## config.mk

```make
export PLATFORM = ihp-sg13g2
export DESIGN_NAME = ibex_multdiv_iter_flat
export DESIGN_NICKNAME = d
export VERILOG_FILES = /design/src/rtl/ibex_multdiv_iter_if.sv /design/src/rtl/ibex_multdiv_iter.sv /design/src/flat_wrapper.sv
export SDC_FILE = /design/constraint.sdc
export NUM_CORES = 1
export LEC_CHECK = 0
export BUFFER_PORTS_ARGS = -buffer_cell sg13g2_buf_2
export CORE_MARGIN = 22
export CORE_UTILIZATION = 30
export DETAILED_ROUTE_END_ITERATION = 8
export GPL_ROUTABILITY_DRIVEN = 0
export SKIP_CTS_REPAIR_TIMING = 1
export SLEW_MARGIN = 20
export SYNTH_ARGS = -nofsm -noshare
export SYNTH_HDL_FRONTEND = slang
export SYNTH_SLANG_ARGS = --single-unit
```

## constraint.sdc

```tcl
create_clock -name clk_i -period 2.3 [get_ports clk_i]
set_input_delay 0.23 -clock clk_i [delete_from_list [all_inputs] [get_ports clk_i]]
set_output_delay 0.23 -clock clk_i [all_outputs]
set_load 0.01 [all_outputs]
```

## src/rtl/ibex_multdiv_iter_if.sv

```systemverilog
// ibex_multdiv_iter_if: request, operand and ALU-adder signals between the execute stage and the iterative multdiv unit
interface ibex_multdiv_iter_if;
  logic        en_i;
  logic [2:0]  md_op_i;
  logic [31:0] operand_a_i;
  logic [31:0] operand_b_i;
  logic [33:0] alu_adder_ext_i;
  logic        alu_en_o;
  logic [32:0] alu_operand_a_o;
  logic [32:0] alu_operand_b_o;
  logic [31:0] result_o;
  logic        valid_o;
  logic        busy_o;
  modport master (
    output en_i, md_op_i, operand_a_i, operand_b_i, alu_adder_ext_i,
    input  alu_en_o, alu_operand_a_o, alu_operand_b_o, result_o, valid_o, busy_o
  );
  modport slave (
    input  en_i, md_op_i, operand_a_i, operand_b_i, alu_adder_ext_i,
    output alu_en_o, alu_operand_a_o, alu_operand_b_o, result_o, valid_o, busy_o
  );
endinterface

```

## src/rtl/ibex_multdiv_iter.sv

```systemverilog
// ibex_multdiv_iter: 34-cycle radix-2 RV32M mul/div on the shared ALU adder; clk_i, async rst_ni, md slave port carries request, ALU operands/sum, result/valid/busy
module ibex_multdiv_iter (
  input logic               clk_i,
  input logic               rst_ni,
  ibex_multdiv_iter_if.slave md
);
  typedef enum logic [1:0] {IDLE, ITER, FIX, DONE} state_e;
  state_e      state_q;
  logic [4:0]  cnt_q;
  logic [2:0]  op_q;
  logic [31:0] hi_q, lo_q, ub_q, result_q, hi_d, lo_d, t, res_d, ua, ub;
  logic        sa_q, sb_q, sa, sb, q, div, iter, neg, unused_ext0;
  logic [63:0] prod;
  assign sa = md.operand_a_i[31] & (md.md_op_i inside {3'd1, 3'd2, 3'd4, 3'd6});
  assign sb = md.operand_b_i[31] & (md.md_op_i inside {3'd1, 3'd4, 3'd6});
  assign ua = sa ? -md.operand_a_i : md.operand_a_i;
  assign ub = sb ? -md.operand_b_i : md.operand_b_i;
  assign div = op_q[2];
  assign iter = state_q == ITER;
  assign t = {hi_q[30:0], lo_q[31]};
  assign q = hi_q[31] | md.alu_adder_ext_i[33];
  assign md.alu_en_o = iter;
  assign md.alu_operand_a_o = !iter ? '0 : div ? {t, 1'b1} : {hi_q, 1'b0};
  assign md.alu_operand_b_o = !iter ? '0 : div ? {~ub_q, 1'b1} : lo_q[0] ? {ub_q, 1'b0} : '0;
  assign hi_d = div ? (q ? md.alu_adder_ext_i[32:1] : t) : md.alu_adder_ext_i[33:2];
  assign lo_d = div ? {lo_q[30:0], q} : {md.alu_adder_ext_i[1], lo_q[31:1]};
  assign neg = sa_q ^ sb_q;
  assign prod = neg ? -{hi_q, lo_q} : {hi_q, lo_q};
  assign res_d = op_q == 3'd0 ? prod[31:0] :
                 !div         ? prod[63:32] :
                 op_q[1]      ? (sa_q ? -hi_q : hi_q) :
                 ub_q == '0   ? '1 :
                 neg          ? -lo_q : lo_q;
  assign md.result_o = result_q;
  assign md.valid_o = state_q == DONE;
  assign md.busy_o = state_q != IDLE;
  assign unused_ext0 = md.alu_adder_ext_i[0];
  always_ff @(posedge clk_i or negedge rst_ni) begin
    if (!rst_ni) begin
      state_q  <= IDLE;
      cnt_q    <= '0;
      op_q     <= '0;
      hi_q     <= '0;
      lo_q     <= '0;
      ub_q     <= '0;
      sa_q     <= 1'b0;
      sb_q     <= 1'b0;
      result_q <= '0;
    end else begin
      case (state_q)
        IDLE: if (md.en_i) begin
          op_q    <= md.md_op_i;
          sa_q    <= sa;
          sb_q    <= sb;
          ub_q    <= ub;
          hi_q    <= '0;
          lo_q    <= ua;
          cnt_q   <= 5'd31;
          state_q <= ITER;
        end
        ITER: if (!md.en_i) state_q <= IDLE;
        else begin
          hi_q  <= hi_d;
          lo_q  <= lo_d;
          cnt_q <= cnt_q - 5'd1;
          if (cnt_q == '0) state_q <= FIX;
        end
        FIX: if (!md.en_i) state_q <= IDLE;
        else begin
          result_q <= res_d;
          state_q  <= DONE;
        end
        default: state_q <= IDLE;
      endcase
    end
  end
endmodule

```

## src/flat_wrapper.sv

```systemverilog
// flat-port wrapper written by rule: the top's interface ports become plain ports
module ibex_multdiv_iter_flat 
  (clk_i, rst_ni, md_en_i, md_md_op_i, md_operand_a_i, md_operand_b_i, md_alu_adder_ext_i, md_alu_en_o, md_alu_operand_a_o, md_alu_operand_b_o, md_result_o, md_valid_o, md_busy_o);
  ibex_multdiv_iter_if md_i ();
  input logic clk_i;
  input logic rst_ni;
  input wire logic [$bits(md_i.en_i)-1:0] md_en_i;
  input wire logic [$bits(md_i.md_op_i)-1:0] md_md_op_i;
  input wire logic [$bits(md_i.operand_a_i)-1:0] md_operand_a_i;
  input wire logic [$bits(md_i.operand_b_i)-1:0] md_operand_b_i;
  input wire logic [$bits(md_i.alu_adder_ext_i)-1:0] md_alu_adder_ext_i;
  output wire logic [$bits(md_i.alu_en_o)-1:0] md_alu_en_o;
  output wire logic [$bits(md_i.alu_operand_a_o)-1:0] md_alu_operand_a_o;
  output wire logic [$bits(md_i.alu_operand_b_o)-1:0] md_alu_operand_b_o;
  output wire logic [$bits(md_i.result_o)-1:0] md_result_o;
  output wire logic [$bits(md_i.valid_o)-1:0] md_valid_o;
  output wire logic [$bits(md_i.busy_o)-1:0] md_busy_o;
  assign md_i.en_i = md_en_i;
  assign md_i.md_op_i = md_md_op_i;
  assign md_i.operand_a_i = md_operand_a_i;
  assign md_i.operand_b_i = md_operand_b_i;
  assign md_i.alu_adder_ext_i = md_alu_adder_ext_i;
  assign md_alu_en_o = md_i.alu_en_o;
  assign md_alu_operand_a_o = md_i.alu_operand_a_o;
  assign md_alu_operand_b_o = md_i.alu_operand_b_o;
  assign md_result_o = md_i.result_o;
  assign md_valid_o = md_i.valid_o;
  assign md_busy_o = md_i.busy_o;
  ibex_multdiv_iter u_core (.clk_i(clk_i), .rst_ni(rst_ni), .md(md_i));
endmodule
```

# == Yosys cells after proc, flatten, opt, wreduce, memory -nomap -nowiden ==
# Index checks and enable logic that the tools add are counted.
# op_classes
n_addsub,6
mul,0
div,0
n_lt_le_gt_ge,0
eq_ne,10
shifts,0
n_mux,31
bitwise_logic,5
reduce_logical,12
# ops
cell,count
32-bit two-way mux,15
33-bit two-way mux,5
32-bit negator,4
32-bit case mux with 2 select lines,2
64-bit two-way mux,1
64-bit negator,1
32-bit zero test,1
32-bit NOT,1
5-bit two-way mux,2
5-bit case mux with 2 select lines,1
2-bit two-way mux,4
"3-bit == test, second input constant",2
2-bit case mux with 3 select lines,1
2-bit AND reduction,3
5-bit zero test,1
"5-bit by 1-bit subtractor with 5-bit output, second input constant",1
"2-bit == test, second input constant",2
"2-bit != test, second input constant",2
2-bit nonzero test,2
4-bit nonzero test,1
"3-bit by 1-bit == test with 1-bit output, second input constant",1
"3-bit by 2-bit == test with 1-bit output, second input constant",1
3-bit zero test,1
"3-bit != test, second input constant",1
other kinds (7),8
# totals
regBits,140
latch_bits,0
ramBits,0
mem_bits_ro,0
in_bits,104
output_inout_bits,101
elab_cells,73
memories,0

# == Depth between registers and ports, before layout ==
# Gate-level depths: netlist of the first run.
# logic_depth
ltp_word,6
ltp_mapped,13
mapped_depth_nobuf,7

# == Least setup slack after synthesis of the first run ==
# No wires, ideal clock.
# synth_path
path_type,register to register
startpoint,register u_core.lo_q[0]
endpoint,register u_core.result_q[27] (netlist: u_core.md.result_o[27])
setup_ns,0.138
arrival_time_ns,1.410
required_ns,2.162
slack_ns,0.752
path_stages_with_launch,14
path_buffers,6
synth_period_minus_slack_ns,1.548
cell_sequence,dfrbpq_1 -> buf_8 -> nor4_2 -> buf_2 -> and3_1 -> buf_4 -> nand4_1 -> buf_4 -> buf_8 -> buf_16 -> and3_1 -> a221oi_1 -> o21ai_1 -> a221oi_1
# synth_between
elab_chain_cells,6
word_cells_on_any_way,8
cone_classes,2 x add/sub; 6 x mux
# synth_rtl
element,line,text
"start, declared",ibex_multdiv_iter.sv:11,"logic [31:0] hi_q, lo_q, ub_q, result_q, hi_d, lo_d, t, res_d, ua, ub;"
"start signal, assigned",ibex_multdiv_iter.sv:57,lo_q <= ua;
"start signal, assigned",ibex_multdiv_iter.sv:64,lo_q <= lo_d;
32-bit negator,ibex_multdiv_iter.sv:33,neg ? -lo_q : lo_q;
32-bit two-way mux,ibex_multdiv_iter.sv:33,
32-bit two-way mux,ibex_multdiv_iter.sv:32,ub_q == '0 ? '1 :
32-bit two-way mux,ibex_multdiv_iter.sv:31,op_q[1] ? (sa_q ? -hi_q : hi_q) :
32-bit two-way mux,ibex_multdiv_iter.sv:30,!div ? prod[63:32] :
32-bit two-way mux (*),ibex_multdiv_iter.sv:29,assign res_d = op_q == 3'd0 ? prod[31:0] :
"end signal, assigned",ibex_multdiv_iter.sv:70,result_q <= res_d;
"end, declared",ibex_multdiv_iter.sv:11,
# Every way passes the cells marked *; elsewhere a longest branch is shown, timed or not.
# A chain may end at the register's enable or synchronous reset.

# == Final worst setup path of the first run ==
# layout_path
startpoint,register u_core.op_q[2]
endpoint,output md_alu_operand_a_o[6]
# layout_between
elab_chain_cells,2
# layout_rtl
element,line,text
"start, declared",ibex_multdiv_iter.sv:10,logic [2:0] op_q;
"start signal, assigned",ibex_multdiv_iter.sv:52,op_q <= md.md_op_i;
33-bit two-way mux (2 in a row),ibex_multdiv_iter.sv:23,"assign md.alu_operand_a_o = !iter ? '0 : div ? {t, 1'b1} : {hi_q, 1'b0};"
"end, declared",flat_wrapper.sv:13,output wire logic [$bits(md_i.alu_operand_a_o)-1:0] md_alu_operand_a_o;
# No other way between the ends.

==> results of run 1 <==
## synthesized netlist by cell type (all sizes together) (44+ instances only)
library cell | n | share of area, %
a22oi | 71 | 3.4
o21ai | 180 | 7.1
dfrbpq | 140 | 30
nand3 | 44 | 1.7
nand2 | 207 | 6.6
xor2 | 46 | 2.9
a21oi | 195 | 7.8
nor2 | 203 | 6.5
nor3 | 52 | 2.2
xnor2 | 78 | 4.9
inv | 66 | 1.6
buf | 243 | 11
## cell type report
class                      instances  area [µm²]  area share (%)
inverter                          66         363            1.42
clock buffer                      49        1500            5.90
multi-input combinational       1339       13200            51.6
clock inverter                    12        65.3           0.256
timing repair buffer             432        3540            13.9
sequential                       140        6860            26.9
## worst min-delay path by stage
stage	end
final	u_core.state_q[1]
after global routing	u_core.state_q[0]
after CTS	u_core.state_q[0]
after detailed placement	u_core.md.result_o[22]
after global placement	u_core.md.result_o[1]
after floorplan	u_core.ub_q[27]
## flip-flops by register name, summed over array words and instances (netlist names)
register and flops:
u_core.op_q 3, u_core.ub_q 32, u_core.state_q 2, u_core.md.result_o 32
u_core.sa_q 1, u_core.sb_q 1, u_core.cnt_q 5, u_core.lo_q 32
u_core.hi_q 32
## routing by layer
layer / vias to the layer above / routed length (µm)
Metal1: 6666 / -
Metal2: 6187 / 31600
Metal3: 481 / 28300
Metal4: 10 / 2960
Metal5: - / 121
## power groups by stage
stage	clock, W	combinational (W)	sequential [W]
2_1_floorplan	0	0.00178	0.00382
5_1_grt	0.00312	0.00252	0.00400
3_3_place_gp	0	0.00221	0.00397
6_report	0.00298	0.00228	0.00396
4_1_cts	0.00300	0.00226	0.00396
3_5_place_dp	0	0.00225	0.00398
## critical path: cells and delay by family (launching register included)
family,cells,cell delay [ps]
flip-flops,1,240
buffers and inverters,6,1060
AND/OR/NAND/NOR,1,70
AO/OA/AOI/OAI,1,100
## metrics by stage
stage                     cells  area (µm²)  util, %  hold WS, ps
after floorplan            1789       23000        -          282
after global placement     1977       23900     31.8          278
after detailed placement   1977       23900     31.8          277
after CTS                  2038       25500     33.9         19.4
after global routing       2038       25500     33.9         14.1
final                      2038       25500     33.9         55.5
## logic make-up (layout without fill, tap and decap cells)
logic type | Yosys count | count (layout) | share of synthesized area (%)
AND/OR/NAND/NOR | 697 | 697 | 26.5
AO/OA/AOI/OAI | 492 | 492 | 21.0
buffers and inverters | 310 | 559 | 12.7
flip-flops | 140 | 140 | 29.9
XOR/XNOR | 124 | 124 | 7.84
multiplexers | 26 | 26 | 2.06
==> impl_metrics.yaml, run 1 <==
status:
  status: "finished with violations"
  violations: "max-fanout violations"
hold_path:
  holdPathStages: 2
  hp-class: "input pin to flip-flop"
  worstHoldStart: "md_en_i"
logic_synthesis:
  synth_fp_nets: 1893
  ys_types: 39
  synthesis.area_um2: 23000
  syn_inst: 1789
  yosysSeqAreaShare_pct: 29.9
  synth_flop_cell: "dfrbpq_1"
  avgSynthCellArea_um2: 12.8
  ys_warn_count: 1
  ys_ff_latch: 140
placement:
  post-dp-hpwl_mm: 52.3
  post-place-ws_ps: 355
  port_buffers: 203
power_and_ir_drop:
  seqPwrFrac_pct: 43.0
  p_total_w: 0.00922
  power_density_nw_per_um2: 362
  clkPwrFrac_pct: 32.3
  p_sw_share_pct: 27.9
  pwr-share-comb_pct: 24.7
  p_leak_nw: 3220
  power.switching_w: 0.00257
  vdd_drop_max_v: 0.0259
  p_int_w: 0.00665
clock_network:
  htree_num_levels: 5
  cts_buffer_depth: 3
  cts_sinks: 140
  cts_buffers: 49
  clkLatencyLatePin_ps: 370
  cts-root-buf: "buf_8"
  cts_tree: "built"
  clkTransAtPathRegs_ps: 30
global_route:
  globalRoutemetal2Util_pct: 19.0
  grt_use_total_pct: 7.77
  grt_util_metal4_pct: 0.203
  grt_first_pass_wirelength_mm: 92.5
  grt_antenna_before_repair: 0
  grt_max_degree: 17
  gr-total-overflow: 0
  use_metal3_pct: 12.6
  grt-busiest-layer: "Metal2"
  grt_pass1_vias: 12700
floorplan:
  die_y_um: 321
  start_util_pct: 30.5
  core_region_area_um2: 75200
  n_tap_cell: 0
  die_w_um: 321
  die_area_um2: 103000
  ios: 205
  num_rows: 72
critical_path:
  required_ps: 2070
  startpoint_type: "flip-flop"
  crit_start: "u_core.op_q[2]"
  path_cells: "buf_1 -> buf_1 -> buf_1 -> buf_1 -> buf_1 -> nand2_1 -> a21oi_1 -> buf_2"
  critPathCapture: "md_alu_operand_a_o[6]"
  reg2regPathDepth: 9
  critPathMaxFanout: 8
  r2r_start: "u_core.lo_q[16]"
  crit_type: "flip-flop to output port"
  slowest_delay_ps: 240
  cpMaxStageDelayCell: "dfrbpq_1"
  cp.arrival_ps: 1830
  cp_common_cell: "buf_1"
  reg2reg_to: "u_core.md.result_o[30]"
  crit_path_end_kind: "output port"
  r2r_setup_slack_ps: 310
cells_and_area:
  final_common_cell: "buf_1"
  drive_gt1_share_pct: 14.2
  final_cell_mix: "buf_1 (221), buf_2 (209), nand2_1 (205), nor2_1 (200), a21oi_1 (193)"
  areaGrowthSynthToFinish_pct: 11.1
  fillCellCount: 5047
  num_antenna_cells: 0
  nets: 2132
routing:
  vias_per_cell: 6.55
  ant_nets: 0
  drc: 0
  wirelength_mm: 63.0
  dr.pass1.iters: 5
  drt-wirelength-per-cell_um: 30.9
  route.vias.total: 13300
  drt_iter0_drc: 814
run:
  cap_violations: 0
sta:
  worstMarginPinSlew_ps: 502
  finalSetupTns_ps: 0
  skew_ps: 6.67
  grt_setup_unrepaired: "no"
  drv_fanout: 1
  fin_crit_ps: 2060
  drv_slew: 0
  finalHoldViolCount: 0
  setup_slack_ps: 240
  max_freq_mhz: 485
  setup_viol: 0
  slew_headroom_pct: 80.0
  finalCritPeriodShare_pct: 89.6
No activity file was read; power rests on OpenSTA's default activity.
==> inputs of run 2 (changes only) <==
ABC_CLOCK_PERIOD_IN_PS = 2300   (was unset)
CORE_MARGIN = 25   (was 22)
==> run 2 against run 1 <==
Net effect: the flow still finishes with violations (max-fanout violations); total power rose by 0.28%; first-iteration DRC count fell by 9.3%; die area grew 3.8%; sequential share of layout area about the same; clock skew increased by 16 ps; cell count fell by 0.29%; worst setup slack lost 40 ps; design area down 0.11%; register-to-register slack got worse by 60 ps; clock power about the same.
==> impl_metrics.yaml, run 2 (same netlist as run 1, synthesis figures left out) <==
status:
  status: "finished with violations"
  violations: "max-fanout violations"
floorplan:
  die_area_um2: 107000
  start_util_pct: 30.6
  die_y_um: 327
  die_w_um: 327
  core_region_area_um2: 75100
  num_rows: 72
  n_tap_cell: 0
  ios: 205
clock_network:
  clkLatencyLatePin_ps: 390
  cts_buffer_depth: 3
  cts-root-buf: "buf_8"
  cts_buffers: 49
  clkTransAtPathRegs_ps: 20
  htree_num_levels: 5
  cts_tree: "built"
  cts_sinks: 140
cells_and_area:
  final_common_cell: "buf_2"
  areaGrowthSynthToFinish_pct: 11.0
  drive_gt1_share_pct: 14.5
  nets: 2126
  num_antenna_cells: 0
  fillCellCount: 5041
  final_cell_mix: "buf_2 (212), buf_1 (210), nand2_1 (205), nor2_1 (200), a21oi_1 (193)"
  seqCellArea_um2: 6860
  fin_cells: 2032
  multiInputGateArea_um2: 13200
run:
  cap_violations: 0
global_route:
  grt_antenna_before_repair: 0
  grt_util_metal4_pct: 0.0632
  globalRoutemetal2Util_pct: 18.6
  grt-busiest-layer: "Metal2"
  grt_use_total_pct: 7.59
  gr-total-overflow: 0
  grt_pass1_vias: 12900
  use_metal3_pct: 12.3
  grt_first_pass_wirelength_mm: 94.2
  grt_max_degree: 17
routing:
  drc: 0
  drt_iter0_drc: 738
  dr.pass1.iters: 5
  ant_nets: 0
  drt-wirelength-per-cell_um: 31.4
  vias_per_cell: 6.54
  route.vias.total: 13300
  wirelength_mm: 63.8
placement:
  port_buffers: 203
  place_inst: 1970
  post-dp-hpwl_mm: 52.7
critical_path:
  critPathMaxFanout: 8
  required_ps: 2070
  crit_type: "flip-flop to output port"
  cp.arrival_ps: 1870
  startpoint_type: "flip-flop"
  crit_path_end_kind: "output port"
hold_path:
  hp-class: "input pin to flip-flop"
sta:
  slew_headroom_pct: 82.3
  worstMarginPinSlew_ps: 443
  grt_setup_unrepaired: "no"
  skew_ps: 22.2
  drv_slew: 0
  fin_crit_ps: 2100
  max_freq_mhz: 476
  drv_fanout: 1
  finalHoldViolCount: 0
  finalCritPeriodShare_pct: 91.3
  finalSetupTns_ps: 0
  setup_viol: 0
power_and_ir_drop:
  power_density_nw_per_um2: 363
  p_leak_nw: 3210
  p_total_w: 0.00925
  vdd_drop_max_v: 0.00815
[run 2: cell count changes in the layout (fill, tap and decap cells not counted)]
| cell | delta |
|---|---|
| buf_4 | +2 |
| buf_8 | -1 |
| buf_1 | -11 |
| buf_2 | +3 |
| nor2b_1 | -1 |
| nor2b_2 | +1 |
| dlygate4sd3_1 | +1 |
[run 2: per-layer routing]
metal   vias up  share of wire, %  wire length, µm
Metal3      448                45            28800
Metal2     6195                51            32300
Metal5        -                 0                0
Metal1     6639                 -                -
Metal4        2               4.3             2730
[run 2: cell type report]
class	instances	share of cell area [%]
multi-input combinational	1339	51.7
sequential	140	26.9
timing repair buffer	426	13.8
clock buffer	49	5.91
inverter	66	1.42
clock inverter	12	0.256
[run 2: critical path, stage by stage, from the launching register on]
cell      delay [ps]
dfrbpq_1         190
inv_1            180
buf_1            230
buf_1            220
buf_1            190
buf_1            170
nand2_1           70
a21oi_1          110
buf_2            120
[run 2: worst paths after layout]
check	slack, ps	depth (start not counted)	endpoint	start
max in group asynchronous	1440	4	u_core.ub_q[30]	rst_ni
min reg2reg	280	2	u_core.md.result_o[1]	u_core.md.result_o[1]
max	200	8	md_alu_operand_a_o[13]	u_core.op_q[2]
min	60	3	u_core.lo_q[31]	md_operand_a_i[31]
max reg2reg	250	8	u_core.md.result_o[22]	u_core.lo_q[16]
min in group asynchronous	240	2	u_core.lo_q[5]	rst_ni
[run 2: through the flow]
step	utilization (%)	setup slack (ps)	instance area, µm²	hold slack [ps]
after floorplan	-	752	23000	282
after global placement	31.8	361	23900	277
after CTS	33.9	46.3	25400	17.4
after detailed placement	31.8	307	23900	277
final	33.9	200	25500	58.2
after global routing	33.9	14.4	25500	4.48
[run 2: where the power goes]
part           switching, W  total [W]  internal (W)
Sequential         0.000265    0.00396       0.00370
Combinational       0.00140    0.00227      0.000869
Clock              0.000934    0.00301       0.00208
Total               0.00260    0.00925       0.00664
==> inputs of run 3 (changes only) <==
CORE_UTILIZATION = 41   (was 30)
==> run 3 against run 2 <==
Net effect: die area fell by 23%; global-route usage rose by 1.7 points; sequential power barely moved; hold slack got worse by 16 ps; design area barely moved; non-clock buffer count did not move; critical path type unchanged; combinational power barely moved; cell count did not move; sequential share of layout area barely moved; the flow still finishes with violations (max-fanout violations); clock-buffer cell count did not move.
==> impl_metrics.yaml, run 3 (same netlist as run 1, synthesis figures left out) <==
sta:
  setup_viol: 0
  finalCritPeriodShare_pct: 90.4
  drv_fanout: 1
  max_freq_mhz: 481
  grt_setup_unrepaired: "no"
  finalHoldViolCount: 0
  finalSetupTns_ps: 0
  fin_crit_ps: 2080
  skew_ps: 7.16
  worstMarginPinSlew_ps: 505
  slew_headroom_pct: 79.8
  drv_slew: 0
placement:
  postPlaceCellArea_um2: 23900
  port_buffers: 203
  post-dp-hpwl_mm: 48.9
critical_path:
  critPathMaxFanout: 8
  cp.arrival_ps: 1850
  required_ps: 2070
  crit_type: "flip-flop to output port"
  startpoint_type: "flip-flop"
  crit_path_end_kind: "output port"
floorplan:
  core_region_area_um2: 55200
  die_area_um2: 82100
  n_tap_cell: 0
  start_util_pct: 41.6
  ios: 205
  die_w_um: 287
  num_rows: 62
  die_y_um: 287
clock_network:
  clkTransAtPathRegs_ps: 30
  cts_sinks: 140
  cts-root-buf: "buf_8"
  cts_tree: "built"
  cts_buffers: 49
  htree_num_levels: 5
  cts_buffer_depth: 3
  clkLatencyLatePin_ps: 370
global_route:
  gr-total-overflow: 0
  grt_pass1_vias: 12900
  grt_max_degree: 17
  grt_antenna_before_repair: 0
  grt_use_total_pct: 9.33
  grt_first_pass_wirelength_mm: 89.3
run:
  cap_violations: 0
hold_path:
  hp-class: "input pin to flip-flop"
power_and_ir_drop:
  p_leak_nw: 1980
  power_density_nw_per_um2: 362
  vdd_drop_max_v: 0.0233
routing:
  dr_wl_metal3_mm: 26.3
  dr.pass1.iters: 5
  vias_per_cell: 6.47
  drt_iter0_drc: 927
  wirelength_mm: 59.5
  ant_nets: 0
  route.vias.total: 13200
  drc: 0
  metal4_length_mm: 2.90
  drt-wirelength-per-cell_um: 29.3
  metal2Wirelength_mm: 30.2
status:
  status: "finished with violations"
  violations: "max-fanout violations"
cells_and_area:
  num_antenna_cells: 0
  utilization_pct: 46.1
  final_cell_mix: "buf_2 (214), buf_1 (210), nand2_1 (205), nor2_1 (200), a21oi_1 (193)"
  nets: 2126
  fin_area_um2: 25500
  drive_gt1_share_pct: 14.6
  final_common_cell: "buf_2"
  areaGrowthSynthToFinish_pct: 11.0
==> run 3: cell count changes in the layout (fill, tap and decap cells not counted), sizes merged <==
cell | before | now
buf | 474 | 475
dlygate4sd3 | 1 | 0
==> run 3: cell type report <==
class | count | area (µm²)
clock buffers | 49 | 1500
clock inverters | 12 | 65.3
fillers | 3440 | 29800
inverters | 66 | 363
multi-input cells | 1339 | 13200
flip-flops and latches | 140 | 6860
repair buffers | 426 | 3500
==> run 3: metrics by stage <==
stage,worst slack (ps),power (W),std cells,hold slack [ps]
3_3_place_gp,395,0.00617,1971,275
6_report,221,0.00921,2032,41.9
3_5_place_dp,353,0.00621,1971,280
4_1_cts,93.7,0.00921,2032,10.0
2_1_floorplan,752,0.00559,1789,282
5_1_grt,11.9,0.00962,2032,1.50
==> run 3: path summary, 6_finish.rpt <==
kind                            depth (start not counted)                      to  slack (ps)                   start
worst max-delay path                                    9  md_alu_operand_b_o[19]         220          u_core.op_q[2]
worst min-delay path                                    2       u_core.state_q[0]          40                 md_en_i
worst max register to register                          8   u_core.md.result_o[8]         330         u_core.lo_q[16]
worst min register to register                          2  u_core.md.result_o[22]         280  u_core.md.result_o[22]
max in group asynchronous                               4         u_core.ub_q[19]        1390                  rst_ni
min in group asynchronous                               2          u_core.lo_q[8]         320                  rst_ni
==> run 3: worst max-delay path: stages (launching register included) <==
cell and delay, ps:
dfrbpq_1 260, inv_1 220, buf_1 220, buf_1 160, buf_1 160, buf_1 150, nor2_1 60, a21oi_1 100
nor2_1 50, buf_2 90
==> run 3: routing by layer <==
| metal | vias to the layer above | track usage [%] | part of all wire, % |
|---|---|---|---|
| Metal1 | 6659 | - | - |
| Metal2 | 6015 | 23.3 | 51 |
| Metal3 | 466 | 14.8 | 44 |
| Metal4 | 12 | 0.142 | 4.9 |
| Metal5 | - | 0 | 0.21 |
==> run 3: power breakdown <==
part / internal (W) / switching (W)
Sequential: 0.00370 / 0.000278
Combinational: 0.000871 / 0.00137
Clock: 0.00208 / 0.000915
